<file path="config.mk">
export PLATFORM = asap7
export DESIGN_NAME = seq_alu_flat
export DESIGN_NICKNAME = d
export VERILOG_FILES = /design/src/rtl/seq_alu_if.sv /design/src/rtl/seq_alu.sv /design/src/flat_wrapper.sv
export SDC_FILE = /design/constraint.sdc
export NUM_CORES = 1
export LEC_CHECK = 0
export BUFFER_PORTS_ARGS = -buffer_cell BUFx4_ASAP7_75t_R
export CAP_MARGIN = 20
export CORE_ASPECT_RATIO = 0.75
export CORE_MARGIN = 2
export CORE_UTILIZATION = 60
export CORNER = BC
export CTS_CLUSTER_DIAMETER = 40
export DETAILED_ROUTE_END_ITERATION = 10
export PLACE_DENSITY = 0.85
export SYNTH_ARGS = -nofsm -noshare
export SYNTH_HDL_FRONTEND = slang
export SYNTH_SLANG_ARGS = --single-unit
</file>
<file path="constraint.sdc">
# times in ps, capacitances in fF
create_clock -name clk -period 410 [get_ports clk]
set_input_delay 82 -clock clk [delete_from_list [all_inputs] [get_ports clk]]
set_output_delay 82 -clock clk [all_outputs]
set_load 1 [all_outputs]
</file>
<file path="src/rtl/seq_alu_if.sv">
// Handshake and operand/result bundle between a requester and seq_alu.
interface seq_alu_if #(
  parameter int WIDTH = 8
);
  logic             start;
  logic [3:0]       op;
  logic [WIDTH-1:0] accu_in;
  logic [WIDTH-1:0] data_in;
  logic             ci;
  logic             busy;
  logic             done;
  logic [WIDTH-1:0] result;
  logic             co;
  logic             zf;

  modport master (
    output start, op, accu_in, data_in, ci,
    input  busy, done, result, co, zf
  );

  modport slave (
    input  start, op, accu_in, data_in, ci,
    output busy, done, result, co, zf
  );
endinterface

</file>
<file path="src/rtl/seq_alu.sv">
// Registered ALU with shifts/rotates and an optional iterative shift-add MUL.
// Define SEQ_ALU_MUL_EN to compile in the multiplier (op 12) and its MUL state.
module seq_alu #(
  parameter int WIDTH = 8,
  parameter int SHW   = $clog2(WIDTH)
) (
  input logic      clk,
  input logic      rst,
  seq_alu_if.slave bus
);

  localparam logic [3:0] OP_ADD = 4'd0;
  localparam logic [3:0] OP_SUB = 4'd1;
  localparam logic [3:0] OP_AND = 4'd2;
  localparam logic [3:0] OP_OR  = 4'd3;
  localparam logic [3:0] OP_XOR = 4'd4;
  localparam logic [3:0] OP_NOT = 4'd5;
  localparam logic [3:0] OP_LD  = 4'd6;
  localparam logic [3:0] OP_SHL = 4'd8;
  localparam logic [3:0] OP_SHR = 4'd9;
  localparam logic [3:0] OP_ROL = 4'd10;
  localparam logic [3:0] OP_ROR = 4'd11;

  // Returns {co, result} for every op that completes in one cycle.
  function automatic logic [WIDTH:0] alu_single(
    input logic [3:0]       op,
    input logic [WIDTH-1:0] a,
    input logic [WIDTH-1:0] b,
    input logic             ci
  );
    logic [SHW-1:0]     n;
    logic [WIDTH:0]     sh;
    logic [2*WIDTH-1:0] rot;
    int                 r;
    n   = b[SHW-1:0];
    r   = int'(n) % WIDTH;
    sh  = '0;
    rot = '0;
    alu_single = '0;
    case (op)
      OP_ADD: alu_single = {1'b0, a} + {1'b0, b} + {{WIDTH{1'b0}}, ci};
      OP_SUB: alu_single = {1'b0, a} - {1'b0, b} - {{WIDTH{1'b0}}, ci};
      OP_AND: alu_single = {1'b0, a & b};
      OP_OR:  alu_single = {1'b0, a | b};
      OP_XOR: alu_single = {1'b0, a ^ b};
      OP_NOT: alu_single = {1'b0, ~a};
      OP_LD:  alu_single = {1'b0, b};
      OP_SHL: alu_single = {1'b0, a} << n;
      OP_SHR: begin
        sh = {a, 1'b0} >> n;
        alu_single = {sh[0], sh[WIDTH:1]};
      end
      OP_ROL: begin
        rot = {a, a} << r;
        alu_single = {1'b0, rot[2*WIDTH-1:WIDTH]};
      end
      OP_ROR: begin
        rot = {a, a} >> r;
        alu_single = {1'b0, rot[WIDTH-1:0]};
      end
      default: alu_single = '0;
    endcase
  endfunction

  logic             done_q, done_d;
  logic [WIDTH-1:0] result_q, result_d;
  logic             co_q, co_d;
  logic             zf_q;
  logic             busy;

`ifdef SEQ_ALU_MUL_EN
  localparam logic [3:0]     OP_MUL   = 4'd12;
  localparam logic [0:0]     S_IDLE   = 1'b0;
  localparam logic [0:0]     S_MUL    = 1'b1;
  localparam logic [SHW-1:0] CNT_LAST = SHW'(WIDTH - 1);

  logic [0:0]         state_q, state_d;
  logic [SHW-1:0]     cnt_q, cnt_d;
  logic [2*WIDTH-1:0] mcand_q, mcand_d;
  logic [WIDTH-1:0]   mplier_q, mplier_d;
  logic [2*WIDTH-1:0] prod_q, prod_d;
  logic [2*WIDTH-1:0] prod_nxt;

  assign busy     = (state_q == S_MUL);
  assign prod_nxt = prod_q + (mplier_q[0] ? mcand_q : '0);

  always_comb begin
    state_d  = state_q;
    cnt_d    = cnt_q;
    mcand_d  = mcand_q;
    mplier_d = mplier_q;
    prod_d   = prod_q;
    result_d = result_q;
    co_d     = co_q;
    done_d   = 1'b0;
    case (state_q)
      S_IDLE: begin
        if (bus.start) begin
          if (bus.op == OP_MUL) begin
            mcand_d  = {{WIDTH{1'b0}}, bus.accu_in};
            mplier_d = bus.data_in;
            prod_d   = '0;
            cnt_d    = '0;
            state_d  = S_MUL;
          end else begin
            {co_d, result_d} = alu_single(bus.op, bus.accu_in, bus.data_in, bus.ci);
            done_d = 1'b1;
          end
        end
      end
      default: begin
        prod_d   = prod_nxt;
        mcand_d  = mcand_q << 1;
        mplier_d = mplier_q >> 1;
        cnt_d    = cnt_q + 1'b1;
        // The final partial product is folded straight into the result.
        if (cnt_q == CNT_LAST) begin
          result_d = prod_nxt[WIDTH-1:0];
          co_d     = |prod_nxt[2*WIDTH-1:WIDTH];
          done_d   = 1'b1;
          state_d  = S_IDLE;
        end
      end
    endcase
  end

  always_ff @(posedge clk) begin
    if (rst) state_q <= S_IDLE;
    else     state_q <= state_d;
  end

  always_ff @(posedge clk) begin
    cnt_q    <= cnt_d;
    mcand_q  <= mcand_d;
    mplier_q <= mplier_d;
    prod_q   <= prod_d;
  end
`else
  assign busy = 1'b0;

  always_comb begin
    result_d = result_q;
    co_d     = co_q;
    done_d   = 1'b0;
    if (bus.start) begin
      {co_d, result_d} = alu_single(bus.op, bus.accu_in, bus.data_in, bus.ci);
      done_d = 1'b1;
    end
  end
`endif

  always_ff @(posedge clk) begin
    if (rst) begin
      done_q   <= 1'b0;
      result_q <= '0;
      co_q     <= 1'b0;
      zf_q     <= 1'b1;
    end else begin
      done_q   <= done_d;
      result_q <= result_d;
      co_q     <= co_d;
      zf_q     <= (result_d == '0);
    end
  end

  assign bus.busy   = busy;
  assign bus.done   = done_q;
  assign bus.result = result_q;
  assign bus.co     = co_q;
  assign bus.zf     = zf_q;

endmodule
</file>
<file path="src/flat_wrapper.sv">
// flat-port wrapper written by rule: the top's interface ports become plain ports
module seq_alu_flat 
#(
  parameter int WIDTH = 8,
  parameter int SHW   = $clog2(WIDTH)
)
  (clk, rst, bus_start, bus_op, bus_accu_in, bus_data_in, bus_ci, bus_busy, bus_done, bus_result, bus_co, bus_zf);
  seq_alu_if #(.WIDTH(WIDTH)) bus_i ();
  input logic clk;
  input logic rst;
  input wire logic [$bits(bus_i.start)-1:0] bus_start;
  input wire logic [$bits(bus_i.op)-1:0] bus_op;
  input wire logic [$bits(bus_i.accu_in)-1:0] bus_accu_in;
  input wire logic [$bits(bus_i.data_in)-1:0] bus_data_in;
  input wire logic [$bits(bus_i.ci)-1:0] bus_ci;
  output wire logic [$bits(bus_i.busy)-1:0] bus_busy;
  output wire logic [$bits(bus_i.done)-1:0] bus_done;
  output wire logic [$bits(bus_i.result)-1:0] bus_result;
  output wire logic [$bits(bus_i.co)-1:0] bus_co;
  output wire logic [$bits(bus_i.zf)-1:0] bus_zf;
  assign bus_i.start = bus_start;
  assign bus_i.op = bus_op;
  assign bus_i.accu_in = bus_accu_in;
  assign bus_i.data_in = bus_data_in;
  assign bus_i.ci = bus_ci;
  assign bus_busy = bus_i.busy;
  assign bus_done = bus_i.done;
  assign bus_result = bus_i.result;
  assign bus_co = bus_i.co;
  assign bus_zf = bus_i.zf;
  seq_alu #(.WIDTH(WIDTH), .SHW(SHW)) u_core (.clk(clk), .rst(rst), .bus(bus_i));
endmodule
</file>
<file path="asap7_excerpts/config.mk">
# Some lines of asap7/config.mk
# A value set with ?= is a default, which the design's own settings replace.
export DONT_USE_CELLS          = *x1p*_ASAP7* *xp*_ASAP7*
export DONT_USE_CELLS          += SDF* ICG*
export MIN_ROUTING_LAYER       ?= M2
export MIN_CLK_ROUTING_LAYER   ?= M4
export MAX_ROUTING_LAYER       ?= M7
</file>
<file path="asap7_excerpts/tech.lef">
# Some lines of asap7/lef/asap7_tech_1x_201209.lef
LAYER M1
  TYPE ROUTING ;
  DIRECTION VERTICAL ;
  PITCH 0.036 ;
  WIDTH 0.018 ;
END M1
LAYER M2
  TYPE ROUTING ;
  DIRECTION HORIZONTAL ;
  WIDTH 0.018 ;
  PITCH 0.045 0.036 ;
END M2
LAYER M3
  TYPE ROUTING ;
  DIRECTION VERTICAL ;
  PITCH 0.036 ;
  WIDTH 0.018 ;
END M3
LAYER M4
  TYPE ROUTING ;
  DIRECTION HORIZONTAL ;
  PITCH 0.048 ;
  WIDTH 0.024 ;
END M4
LAYER M5
  TYPE ROUTING ;
  DIRECTION VERTICAL ;
  PITCH 0.048 ;
  WIDTH 0.024 ;
END M5
LAYER M6
  TYPE ROUTING ;
  DIRECTION HORIZONTAL ;
  PITCH 0.064 ;
  WIDTH 0.032 ;
END M6
LAYER M7
  TYPE ROUTING ;
  DIRECTION VERTICAL ;
  PITCH 0.064 ;
  WIDTH 0.032 ;
  TYPE ROUTING ;
  DIRECTION VERTICAL ;
END M7
# Some lines of asap7/lef/asap7sc7p5t_28_R_1x_220121a.lef
SITE asap7sc7p5t
  CLASS CORE ;
  SIZE 0.054 BY 0.270 ;
END asap7sc7p5t
</file>
<file path="asap7_excerpts/setRC.tcl">
# Some lines of asap7/setRC.tcl
# Resistance in kohm and capacitance in fF, per um of wire. Final timing uses extracted values instead.
set_layer_rc -layer M2 -resistance 4.62311E-02 -capacitance 1.84542E-01
set_layer_rc -layer M3 -resistance 3.63251E-02 -capacitance 1.53955E-01
set_layer_rc -layer M4 -resistance 2.03083E-02 -capacitance 1.89434E-01
set_layer_rc -layer M5 -resistance 1.93005E-02 -capacitance 1.71593E-01
set_layer_rc -layer M6 -resistance 1.18619E-02 -capacitance 1.76146E-01
set_layer_rc -layer M7 -resistance 1.25311E-02 -capacitance 1.47030E-01
set_wire_rc -signal -resistance 3.23151E-02 -capacitance 1.73323E-01
set_wire_rc -clock -resistance 5.13971E-02 -capacitance 1.44549E-01
</file>
<file path="asap7_excerpts/cells.lib">
/* Excerpt of the cell library that the flow read, with its values unchanged. It holds, for a
   selection of cell families, the type with the most instances after synthesis of the first run. It
   also covers part of the worst setup path after layout of the first run. Some of that path's arcs
   have their delay table, with only the index points near the path's slews and loads. Of an arc's
   conditions, only those that set its delay on the path are kept. Units and nominal conditions, the
   same in each file, are given once. Other cells, attributes and tables are omitted. */
/* asap7/lib/NLDM/asap7sc7p5t_AO_RVT_FF_nldm_211120.lib.gz */
library (asap7sc7p5t_AO_RVT_FF_nldm_211120) {
  delay_model : table_lookup;
  capacitive_load_unit (1,ff);
  leakage_power_unit : "1pW";
  time_unit : "1ps";
  voltage_unit : "1V";
  nom_temperature : 0;
  nom_voltage : 0.77;
  operating_conditions (PVT_0P77V_0C) {
    process : 1;
    temperature : 0;
    voltage : 0.77;
  }
  lu_table_template (delay_template_7x7_x1) {
    variable_1 : input_net_transition;
    variable_2 : total_output_net_capacitance;
  }
  cell (AO21x1_ASAP7_75t_R) {
    area : 0.08748;
    leakage_power () {
      value : 82.0151;
    }
    pin (Y) {
      direction : output;
      function : "(A1 * A2) + (B)";
      max_capacitance : 46.08;
    }
    pin (A1) {
      direction : input;
      capacitance : 0.620008;
    }
    pin (A2) {
      direction : input;
      capacitance : 0.634173;
    }
    pin (B) {
      direction : input;
      capacitance : 0.634463;
    }
  }
  cell (AOI221x1_ASAP7_75t_R) {
    area : 0.20412;
    pin (Y) {
      direction : output;
      function : "(!A1 * !B1 * !C) + (!A1 * !B2 * !C) + (!A2 * !B1 * !C) + (!A2 * !B2 * !C)";
      max_capacitance : 46.08;
      timing () {
        related_pin : "B1";
        timing_sense : negative_unate;
        timing_type : combinational;
        when : "(A1 * !A2 * B2 * !C)";
        cell_rise (delay_template_7x7_x1) {
          index_1 ("5, 10, 20");
          index_2 ("0.72, 1.44");
          values ( \
            "9.53619, 12.3311", \
            "10.6883, 13.521", \
            "12.5354, 15.7344" \
          );
        }
      }
    }
    pin (A1) {
      direction : input;
      capacitance : 0.975663;
    }
    pin (A2) {
      direction : input;
      capacitance : 0.929709;
    }
    pin (B1) {
      direction : input;
      capacitance : 0.978058;
    }
    pin (B2) {
      direction : input;
      capacitance : 0.937198;
    }
    pin (C) {
      direction : input;
      capacitance : 0.953341;
    }
  }
}
/* asap7/lib/NLDM/asap7sc7p5t_INVBUF_RVT_FF_nldm_220122.lib.gz */
library (asap7sc7p5t_INVBUF_RVT_FF_nldm_211120) {
  lu_table_template (delay_template_7x7_x1) {
    variable_1 : input_net_transition;
    variable_2 : total_output_net_capacitance;
  }
  cell (BUFx4_ASAP7_75t_R) {
    area : 0.10206;
    pin (Y) {
      direction : output;
      function : "A";
      max_capacitance : 184.32;
      timing () {
        related_pin : "A";
        timing_sense : positive_unate;
        timing_type : combinational;
        cell_fall (delay_template_7x7_x1) {
          index_1 ("5, 10, 20");
          index_2 ("2.88, 5.76, 11.52");
          values ( \
            "18.9473, 21.5124, 25.7711", \
            "20.4529, 23.065, 27.3391", \
            "23.9217, 26.5185, 30.7907" \
          );
        }
      }
    }
    pin (A) {
      direction : input;
      capacitance : 0.581966;
    }
  }
  cell (INVx1_ASAP7_75t_R) {
    area : 0.04374;
    leakage_power () {
      value : 32.6162;
    }
    pin (Y) {
      direction : output;
      function : "!A";
      max_capacitance : 46.08;
    }
    pin (A) {
      direction : input;
      capacitance : 0.683716;
    }
  }
}
/* asap7/lib/NLDM/asap7sc7p5t_OA_RVT_FF_nldm_211120.lib.gz */
library (asap7sc7p5t_OA_RVT_FF_nldm_211120) {
  cell (OA211x2_ASAP7_75t_R) {
    area : 0.11664;
    leakage_power () {
      value : 109.87;
    }
    pin (Y) {
      direction : output;
      function : "(A1 * B * C) + (A2 * B * C)";
      max_capacitance : 92.16;
    }
    pin (A1) {
      direction : input;
      capacitance : 0.541166;
    }
    pin (A2) {
      direction : input;
      capacitance : 0.570419;
    }
    pin (B) {
      direction : input;
      capacitance : 0.437017;
    }
    pin (C) {
      direction : input;
      capacitance : 0.447261;
    }
  }
}
/* asap7/lib/NLDM/asap7sc7p5t_SIMPLE_RVT_FF_nldm_211120.lib.gz */
library (asap7sc7p5t_SIMPLE_RVT_FF_nldm_250407) {
  lu_table_template (delay_template_7x7) {
    variable_1 : input_net_transition;
    variable_2 : total_output_net_capacitance;
  }
  cell (AND4x2_ASAP7_75t_R) {
    area : 0.11664;
    pin (Y) {
      direction : output;
      function : "(A * B * C * D)";
      max_capacitance : 92.16;
      timing () {
        related_pin : "D";
        timing_sense : positive_unate;
        timing_type : combinational;
        cell_rise (delay_template_7x7) {
          index_1 ("5, 10, 20");
          index_2 ("1.44, 2.88");
          values ( \
            "26.2911, 29.5639", \
            "26.9154, 30.1883", \
            "27.9629, 31.232" \
          );
        }
      }
    }
    pin (A) {
      direction : input;
      capacitance : 0.656848;
    }
    pin (B) {
      direction : input;
      capacitance : 0.613642;
    }
    pin (C) {
      direction : input;
      capacitance : 0.611367;
    }
    pin (D) {
      direction : input;
      capacitance : 0.629098;
    }
  }
  cell (FAx1_ASAP7_75t_R) {
    area : 0.20412;
    pin (CON) {
      direction : output;
      function : "(!A * !B) + (!A * !CI) + (!B * !CI)";
      max_capacitance : 46.08;
      timing () {
        related_pin : "CI";
        timing_sense : negative_unate;
        timing_type : combinational;
        when : "(!A * B)";
        cell_rise (delay_template_7x7) {
          index_1 ("5, 10, 20");
          index_2 ("0.72, 1.44");
          values ( \
            "13.4748, 17.357", \
            "14.9002, 18.8075", \
            "17.9819, 21.8717" \
          );
        }
      }
    }
    pin (SN) {
      direction : output;
      function : "(A * B * !CI) + (A * !B * CI) + (!A * B * CI) + (!A * !B * !CI)";
      max_capacitance : 46.08;
    }
    pin (A) {
      direction : input;
      capacitance : 2.04328;
    }
    pin (B) {
      direction : input;
      capacitance : 2.24198;
    }
    pin (CI) {
      direction : input;
      capacitance : 1.65129;
    }
  }
  cell (NAND2x1_ASAP7_75t_R) {
    area : 0.08748;
    cell_leakage_power : 73.0228;
    leakage_power () {
      value : 73.0228;
    }
    pin (Y) {
      direction : output;
      function : "(!A) + (!B)";
      max_capacitance : 46.08;
    }
    pin (A) {
      direction : input;
      capacitance : 1.07898;
    }
    pin (B) {
      direction : input;
      capacitance : 1.08055;
    }
  }
  cell (OR3x1_ASAP7_75t_R) {
    area : 0.08748;
    cell_leakage_power : 72.8067;
    leakage_power () {
      value : 72.8067;
    }
    pin (Y) {
      direction : output;
      function : "(A) + (B) + (C)";
      max_capacitance : 46.08;
    }
    pin (A) {
      direction : input;
      capacitance : 0.653695;
    }
    pin (B) {
      direction : input;
      capacitance : 0.613187;
    }
    pin (C) {
      direction : input;
      capacitance : 0.646268;
    }
  }
  cell (OR4x1_ASAP7_75t_R) {
    area : 0.10206;
    pin (Y) {
      direction : output;
      function : "(A) + (B) + (C) + (D)";
      max_capacitance : 46.08;
      timing () {
        related_pin : "C";
        timing_sense : positive_unate;
        timing_type : combinational;
        cell_fall (delay_template_7x7) {
          index_1 ("10, 20");
          index_2 ("1.44, 2.88");
          values ( \
            "28.7735, 33.4832", \
            "30.5369, 35.2469" \
          );
        }
      }
    }
    pin (A) {
      direction : input;
      capacitance : 0.65693;
    }
    pin (B) {
      direction : input;
      capacitance : 0.613645;
    }
    pin (C) {
      direction : input;
      capacitance : 0.612334;
    }
    pin (D) {
      direction : input;
      capacitance : 0.630443;
    }
  }
  cell (XNOR2x2_ASAP7_75t_R) {
    area : 0.16038;
    pin (Y) {
      direction : output;
      function : "(A * B) + (!A * !B)";
      max_capacitance : 92.16;
      timing () {
        related_pin : "A";
        timing_sense : positive_unate;
        timing_type : combinational;
        when : "B";
        cell_fall (delay_template_7x7) {
          index_1 ("10, 20");
          index_2 ("1.44, 2.88");
          values ( \
            "20.3471, 22.9369", \
            "22.6129, 25.1896" \
          );
        }
      }
    }
    pin (A) {
      direction : input;
      capacitance : 1.08224;
    }
    pin (B) {
      direction : input;
      capacitance : 1.01434;
    }
  }
}
</file>
=== The excerpt's cells in the synthesized netlist of the first run ===
{| class="wikitable"
|+ Cells by type
! cell type !! number !! area (sq um)
|-
| OA211x2 || 38 || 4.432
|-
| INVx1 || 38 || 1.662
|-
| NAND2x1 || 24 || 2.100
|-
| AO21x1 || 22 || 1.925
|-
| OR3x1 || 22 || 1.925
|-
| OR4x1 || 9 || 0.919
|-
| XNOR2x2 || 7 || 1.123
|-
| AOI221x1 || 4 || 0.816
|-
| FAx1 || 4 || 0.816
|-
| AND4x2 || 1 || 0.117
|-
| other types (37) || 199 || 24.465
|-
| all cells || 368 || 40.299
|}

=== Worst setup path after layout of the first run, arc by arc ===
With extracted wires. A load is pins plus wire; the timer also models wire resistance, so a delay can differ from the table's value at that load.

* Path type: input -> register
* Arrival at the input port: 82.0 ps

{| class="wikitable"
|+ Arcs
! cell type !! arc !! edges !! wire delay to the input (ps) !! slew at the input (ps) !! load (fF) !! cell delay (ps) !! output arrival (ps)
|-
| BUFx4 || A->Y || fall->fall || 0.0 || 0.1 || 9.48 || 22.0 || 104.0
|-
| MAJx2 || B->Y || fall->fall || 1.5 || 19.6 || 2.88 || 27.2 || 132.8
|-
| MAJx2 || C->Y || fall->fall || 0.2 || 12.6 || 2.25 || 22.8 || 155.8
|-
| MAJx2 || C->Y || fall->fall || 0.2 || 11.5 || 1.81 || 21.8 || 177.7
|-
| FAx1 || CI->CON || fall->rise || 0.2 || 10.8 || 1.20 || 17.7 || 195.6
|-
| INVx1 || A->Y || rise->fall || 0.1 || 30.0 || 2.27 || 14.4 || 210.1
|-
| XNOR2x2 || A->Y || fall->fall || 0.1 || 18.4 || 0.62 || 20.8 || 231.0
|-
| AND2x2 || B->Y || fall->fall || 0.0 || 6.6 || 0.57 || 13.1 || 244.1
|-
| OR5x1 || C->Y || fall->fall || 0.0 || 5.2 || 0.76 || 29.9 || 274.1
|-
| OR4x1 || C->Y || fall->fall || 0.0 || 11.9 || 1.86 || 30.4 || 304.5
|-
| AOI221x1 || B1->Y || fall->rise || 0.2 || 16.2 || 1.43 || 14.8 || 319.5
|-
| AO31x2 || A3->Y || rise->rise || 0.1 || 21.0 || 0.78 || 16.7 || 336.3
|-
| AND4x2 || D->Y || rise->rise || 0.1 || 7.8 || 0.66 || 24.9 || 361.3
|}

* Data arrival time: 361.3 ps
* Required time: 432.0 ps
* Slack: 70.6 ps

==> summary.txt, run 1 <==
Vias per cell: 8.81
CTS tree: done
Area Overhead vs Synth: 4.78%
Synth area leader: OA211x2
First-pass GRT wire length: 1.58 mm
Die area: 149 sq um
Worst EP arrival: 361 ps
Flop and latch count out of synthesis: 11
Post-synth top area share: 11.0%
Avg WL per Cell: 2.41 um
ANT nets after route: 0
Outcome: completed
Fin util: 66.6%
Core area: 63.4 sq um
Worst Setup Start Kind: primary input
Nets: 402
Number of distinct library cells after synthesis: 47
Top post-synthesis cells by area: OA211x2, DFFHQNx1, NAND2x1
Post-synthesis compound-gate area fraction: 39.4%
Setup Skew: 0.875 ps
Worst vdd ir: 2.02 mV
Critical path's largest stage delay: 30 ps
Critical Path RT: 432 ps
XOR/XNOR Fraction of Synth Area: 6.01%
Asr flop ratio synth: 0%
Fill count: 346
DRC Markers: 0
Post CTS Setup Buffer Count: 0
CTS Buf Count: 3
Die height: 11.1 um
Vias in the first global route: 3131
DP HPWL: 784 um
Mapped Cells: 368
Top FF cell, synth: DFFHQNx1
Warnings, synthesis: 1
Syn_area_per_cell: 0.110 sq um
Fmax: 2950 MHz
Largest net degree at the start of global routing: 41
Crit Path Category: in2reg
CP endpoint kind: flip-flop
First-pass DRT Iterations: 4
Global Route Usage Sum: 7.94%
Hold-fix buffers, CTS: 0
Final number of hold-violating endpoints: 0
Cts repair resizes: 0
Min Tclk post-route: 339 ps
Final setup vio count: 0
I/O Pins: 36
Starting density of the core: 63.5%
Leak pwr: 0.0271 uW
Most used cell, CP: MAJx2
Crit Reg-Reg Startpoint: u_core.bus.result[7]
Simple-gate share of the synthesized area: 27.9%
Latest clock arrival within the worst-skew pair: 29 ps
Period utilization: 82.8%
Total wire length: 1.02 mm
Syn nets: 396
Num rows: 25
RSZ-0062 raised after global routing: false
Syn Std Cell Area: 40.3 sq um
Drt first-iter violations: 212
Max-slew violations: 0
Diodes inserted: 0
Min-delay src: u_core.bus.result[4]
Crit. Startpoint: bus_accu_in[0]
Sequential cell area: 3.21 sq um
Die span in x: 13.5 um
CP max FO: 9
PortBufs: 34
Root Driver: BUFx2
Max-Cap Viols: 0
Slowest cell on the critical path: OR4x1
GRT Residual Overflow: 0
Slew HR: 72.4%
Tightest Pin Transition: 88.3 ps
Largest family of logic cells by synthesized area: compound AO/OA/AOI/OAI gates
Clock-pin slew on the worst setup and hold paths: 14 ps
Vias: 3727
Adder-Cell Fraction of Synth Area: 5.61%
Cells along the critical path: BUFx4 > MAJx2 > MAJx2 > MAJx2 > FAx1 > INVx1 > XNOR2x2 > AND2x2 > OR5x1 > OR4x1 > AOI221x1 > AO31x2 > AND4x2
Worst hold path class: reg2reg
Multi-input logic area: 31.8 sq um
Sequential share of the synthesized area: 7.96%
Share of cells above drive strength 1: 43.7%
Power Dens Cells: 5100 mW/mm^2
CTS Buffer Depth: 2
CTS H-tree depth: 1
RePlAce Congestion: 0.638
Total Neg Setup Slack: 0 ps
Overall Power: 215 uW
CTS Sinks: 11
worst paths after layout:
kind | to | slack (ps) | depth (start not counted)
min | u_core.bus.result[4] | 49 | 2
max | u_core.bus.zf | 71 | 13
min reg2reg | u_core.bus.result[4] | 49 | 2
max reg2reg | u_core.bus.zf | 275 | 5
kinds of logic (layout without fill, tap and decap cells):
| logic type | after synthesis | in the layout |
|---|---|---|
| adder cells (fa/ha/maj) | 15 | 15 |
| flip-flops | 11 | 11 |
| other | 1 | 1 |
| XOR/XNOR | 15 | 15 |
| AND/OR/NAND/NOR | 123 | 123 |
| AO/OA/AOI/OAI | 128 | 128 |
| buffers and inverters | 75 | 80 |
worst max-delay path: cells and delay by family:
kind                       cells  cell delay (ps)
and+or+nand+nor                4               98
adders and majority gates      4               90
xor gates and xnor gates       1               21
AOI/OAI and AO/OA              2               32
buffers and inverters          2               36
sequential cells by signal (all words and copies together), names as in the netlist:
register           count
u_core.bus.co          1
u_core.bus.done        1
u_core.bus.zf          1
u_core.bus.result      8
stage by stage:
step	cells	hold WS (ps)	instance area (sq um)	setup WS (ps)
finish	423	49.2	42.2	70.6
CTS	423	49.3	42.2	73.0
floorplan	368	45.9	40.3	44.7
global route	423	50.6	42.2	64.9
detailed placement	419	48.7	41.9	36.7
global placement	419	48.3	41.9	38.6
cells in the mapped netlist, types with 7 or more instances:
cell and instances:
OR2x2 10, OR4x1 9, NAND2x1 24, BUFx2 18, OR3x1 22, AO221x1 10
AND3x1 16, DFFHQNx1 11, MAJx2 11, AND2x2 17, AO32x1 7, XNOR2x2 7
INVx1 38, OA21x2 16, OA211x2 38, XOR2x2 7, BUFx6f 7, NOR2x1 14
AO21x1 22
final cells by class:
class / instances / area share, %
Clock buffer: 4 / 0.691
Tie cell: 1 / 0.104
Tap cell: 50 / 3.45
Inverter: 40 / 4.21
Timing Repair Buffer: 36 / 8.63
Multi-Input combinational cell: 281 / 75.3
Sequential cell: 11 / 7.60
cell usage in the layout (no fill, tap or decap), types with 5 or more instances in the layout:
master    Yosys  layout
DFFHQNx1     11      11
OA21x2       16      16
OR3x1        22      22
NAND2x1      24      24
OR4x1         9       9
AND2x2       17      17
INVx1        38      38
BUFx4         0      34
AO32x1        7       7
XOR2x2        7       7
NOR2x1       14      14
AND4x1        6       6
AOI21x1       5       5
OA211x2      38      38
AO221x1      10      10
OR2x2        10      10
AO21x1       22      22
AND3x1       16      16
OAI21x1       6       6
XNOR2x2       7       7
MAJx2        11      11
layer usage:
| metal | track usage, % | vias up | wire length (um) |
|---|---|---|---|
| M1 | - | 1344 | - |
| M2 | 19.2 | 1924 | 333 |
| M3 | 14.8 | 420 | 457 |
| M4 | 2.88 | 37 | 197 |
| M5 | 1.48 | 2 | 29 |
| M6 | 0 | 0 | 0 |
| M7 | 0 | - | 0 |
power by group:
part / internal (uW) / switching [uW]
Combinational: 70.2 / 72.6
Clock: 12.9 / 13.2
Sequential: 44.6 / 1.82
Power figures use the tool's default switching activity.
==> inputs of run 2 (changes only) <==
Clock period 410 ps to 360 ps, I/O delays scaled along.
==> summary.txt, run 2 (synthesis results as in run 1) <==
Min-Delay Endpoint: u_core.bus.result[1]
Sequential cell area: 3.21 sq um
Setup Skew: 0.913 ps
Critical Path RT: 382 ps
Largest net degree at the start of global routing: 42
Multi-input logic area: 31.8 sq um
Crit Path Category: in2reg
Max-Cap Viols: 0
Reg2Reg Depth: 5
Die span in x: 13.5 um
Clock-pin slew on the worst setup and hold paths: 15 ps
Nets: 409
Final number of hold-violating endpoints: 0
Total Neg Setup Slack: 0 ps
Area Overhead vs Synth: 6.30%
Hold_ws: 49.4 ps
First-pass DRT Iterations: 4
Slew HR: 73.7%
Tightest Pin Transition: 84.2 ps
RePlAce Congestion: 0.615
Reg2Reg Setup Slack: 225 ps
Diodes inserted: 0
CTS Buf Count: 3
Hold-fix buffers, CTS: 0
Hold Path Stages: 2
Worst Setup Start Kind: primary input
Die height: 11.1 um
Setup ws final: 41.7 ps
CTS Buffer Depth: 2
Post CTS Setup Buffer Count: 0
DRC Markers: 0
Vias per cell: 8.46
Vias in the first global route: 3088
Drt first-iter violations: 173
RSZ-0062 raised after global routing: false
Final setup vio count: 0
Power Dens Cells: 5790 mW/mm^2
Cts repair resizes: 0
Max-slew violations: 0
Leak pwr: 0.0276 uW
M4 WL: 185 um
Share of cells above drive strength 1: 44.7%
Min-delay src: u_core.bus.result[1]
Die area: 149 sq um
Pre-CTS WS: 6.93 ps
CTS H-tree depth: 1
Avg WL per Cell: 2.38 um
WL M2: 348 um
Num rows: 25
Total wire length: 1.02 mm
DP HPWL: 808 um
Max reg flops: 8
Crit. Startpoint: bus_ci
Min Tclk post-route: 318 ps
Core area: 63.4 sq um
Starting density of the core: 63.5%
Global Route Usage Sum: 7.97%
Worst hold path class: reg2reg
CP max FO: 3
PortBufs: 34
Most frequent cells in the layout: INVx1, OA211x2, BUFx4
Worst vdd ir: 2.00 mV
CTS Sinks: 11
I/O Pins: 36
CP endpoint kind: flip-flop
CTS tree: done
First-pass GRT wire length: 1.59 mm
ANT nets after route: 0
GRT Residual Overflow: 0
Vias: 3638
Outcome: completed
Latest clock arrival within the worst-skew pair: 29 ps
Root Driver: BUFx2
Final std cells w/o fill: 430
Period utilization: 88.4%
Fill count: 366
Worst r2r dst: u_core.bus.zf
Routed M3 length: 465 um
Worst EP arrival: 340 ps
Fmax: 3140 MHz
Number of cells after detailed placement: 426
Crit Reg-Reg Startpoint: u_core.bus.result[7]
[run 2: changes by cell type in the layout (fill, tap and decap cells not counted)]
cell,delta
BUFx3,+7
[run 2: critical path, cell delays in order]
cell and delay [ps]:
BUFx4 17, MAJx2 23, MAJx2 23, MAJx2 22, FAx1 15, INVx1 14
XNOR2x2 21, AND2x2 13, OR5x1 30, OR4x1 31, AOI221x1 15, AO31x2 17
AND4x2 25
[run 2: worst max-delay path by stage]
stage / endpoint / cells past startpoint
floorplan: u_core.bus.zf / 13
global placement: u_core.bus.zf / 13
detailed placement: u_core.bus.zf / 13
CTS: u_core.bus.zf / 13
global route: u_core.bus.zf / 13
finish: u_core.bus.zf / 13
[run 2: power breakdown]
group	total, uW	switching [uW]	internal [uW]
registers	52.9	2.08	50.8
clock network	30.0	15.3	14.7
logic	165	83.1	81.8
total	248	100	147
[run 2: cell type report]
cell class	count	share of cell area (%)
tie cells	1	0.102
clock buffers	4	0.681
repair buffers	43	9.94
multi-input cells	281	74.2
inverters	40	4.15
flip-flops and latches	11	7.49
well taps	50	3.40
[run 2: stage by stage]
stage,cell area [sq um],power [uW],util (%)
after floorplan,40.3,193,-
after global placement,42.5,216,67.1
after detailed placement,42.5,217,67.1
after CTS,42.8,246,67.5
after global routing,42.8,255,67.5
final,42.8,248,67.5
[run 2: metal layers]
| metal | share of wire (%) | global-route usage (%) | vias to the layer above |
|---|---|---|---|
| M1 | - | - | 1358 |
| M2 | 34 | 19.5 | 1875 |
| M3 | 45 | 14.6 | 370 |
| M4 | 18 | 3.14 | 35 |
| M5 | 2.2 | 1.34 | 0 |
| M6 | 0 | 0 | 0 |
| M7 | 0 | 0 | - |
==> inputs of run 3 (changes only) <==
Settings changed: BUFFER_PORTS_ARGS -buffer_cell BUFx4_ASAP7_75t_R to -buffer_cell BUFx2_ASAP7_75t_R.
==> summary.txt, run 3 (synthesis results as in run 1) <==
Reg2Reg Depth: 5
Area Overhead vs Synth: 4.67%
CP endpoint kind: flip-flop
Share of cells above drive strength 1: 45.0%
Avg WL per Cell: 2.43 um
Setup Skew: 2.26 ps
Post CTS Setup Buffer Count: 0
Max-slew violations: 0
Total Neg Setup Slack: 0 ps
Hold-fix buffers, CTS: 0
DRC Markers: 0
Core area: 63.4 sq um
Hold_ws: 49.7 ps
Reg2Reg Setup Slack: 219 ps
Latest clock arrival within the worst-skew pair: 30 ps
Worst Setup Start Kind: primary input
CTS Buffer Depth: 2
Die height: 11.1 um
Num rows: 25
CTS H-tree depth: 1
Diodes inserted: 0
Outcome: completed
Drt first-iter violations: 171
Max-Cap Viols: 0
Clock-pin slew on the worst setup and hold paths: 17 ps
Starting density of the core: 63.5%
Hold Path Stages: 2
Final setup vio count: 0
RePlAce Congestion: 0.628
First-pass GRT wire length: 1.63 mm
Global Route Usage Sum: 8.18%
Max reg flops: 8
Power Dens Cells: 6150 mW/mm^2
Most frequent cells in the layout: INVx1, OA211x2, BUFx2
CP max FO: 3
PortBufs: 34
CTS tree: done
Die area: 149 sq um
Worst r2r dst: u_core.bus.zf
I/O Pins: 36
Period utilization: 87.9%
Worst EP arrival: 338 ps
CTS Sinks: 11
DP HPWL: 831 um
Root Driver: BUFx2
Vias in the first global route: 3220
Slew HR: 73.1%
Fmax: 3160 MHz
Leak pwr: 0.0268 uW
Tightest Pin Transition: 86.0 ps
Critical Path RT: 382 ps
CTS Buf Count: 3
Final number of hold-violating endpoints: 0
Fill count: 370
Worst vdd ir: 2.82 mV
Worst hold path class: reg2reg
Multi-input logic area: 31.8 sq um
GRT Residual Overflow: 0
Crit Path Category: in2reg
Sequential cell area: 3.21 sq um
Fin util: 66.5%
Min-delay src: u_core.bus.result[4]
Vias per cell: 8.63
Total wire length: 1.05 mm
ANT nets after route: 0
Min-Delay Endpoint: u_core.bus.result[4]
Cts repair resizes: 0
Vias: 3728
First-pass DRT Iterations: 4
Crit Reg-Reg Startpoint: u_core.bus.result[0]
Finished Cell Area: 42.2 sq um
Nets: 411
Largest net degree at the start of global routing: 42
Min Tclk post-route: 316 ps
RSZ-0062 raised after global routing: false
Dpl cell area: 41.7 sq um
Die span in x: 13.5 um
-- run 3: changes by cell type in the layout (fill, tap and decap cells not counted) --
cell / change
BUFx12: +1
BUFx2: +33
BUFx3: +2
BUFx4: -34
-- run 3: metrics by stage --
step	power [uW]	std cells	setup WS, ps
after CTS	257	432	45.2
after detailed placement	212	428	8.23
final	259	432	43.7
after global placement	211	428	11.1
after global routing	266	432	37.8
after floorplan	193	368	4.75
-- run 3: area by class of cell --
class	count	share of cell area, %
clock buffers	4	1.07
inverters	40	4.22
multi-input cells	281	75.4
flip-flops and latches	11	7.60
well taps	50	3.46
tie cells	1	0.104
repair buffers	45	8.16
-- run 3: worst max-delay path by stage --
| stage | slack (ps) | end | cells past startpoint | from |
|---|---|---|---|---|
| 6_report | 44 | u_core.bus.zf | 13 | bus_ci |
| 5_1_grt | 38 | u_core.bus.zf | 13 | bus_ci |
| 4_1_cts | 45 | u_core.bus.zf | 13 | bus_ci |
| 3_5_place_dp | 8 | u_core.bus.zf | 13 | bus_ci |
| 3_3_place_gp | 11 | u_core.bus.zf | 13 | bus_ci |
| 2_1_floorplan | 5 | u_core.bus.zf | 13 | bus_data_in[2] |
-- run 3: worst max-delay path: stages --
cell and delay (ps):
BUFx2 14, MAJx2 24, MAJx2 23, MAJx2 22, FAx1 15, INVx1 14
XNOR2x2 21, AND2x2 13, OR5x1 30, OR4x1 32, AOI221x1 15, AO31x2 17
AND4x2 25
-- run 3: power breakdown --
group	leakage, uW	switching (uW)	total, uW	internal (uW)
registers	0.00177	2.15	52.9	50.7
logic	0.0247	83.7	160	76.4
clock network	0.000359	16.6	46.4	29.8
total	0.0268	102	259	157
-- run 3: layer usage --
| layer | vias to the layer above | global-route usage [%] | routed length (um) |
|---|---|---|---|
| M2 | 1907 | 20.3 | 359 |
| M3 | 420 | 14.8 | 454 |
| M1 | 1363 | - | - |
| M5 | 0 | 1.92 | 35 |
| M6 | 0 | 0 | 0 |
| M4 | 38 | 2.56 | 198 |
| M7 | - | 0 | 0 |
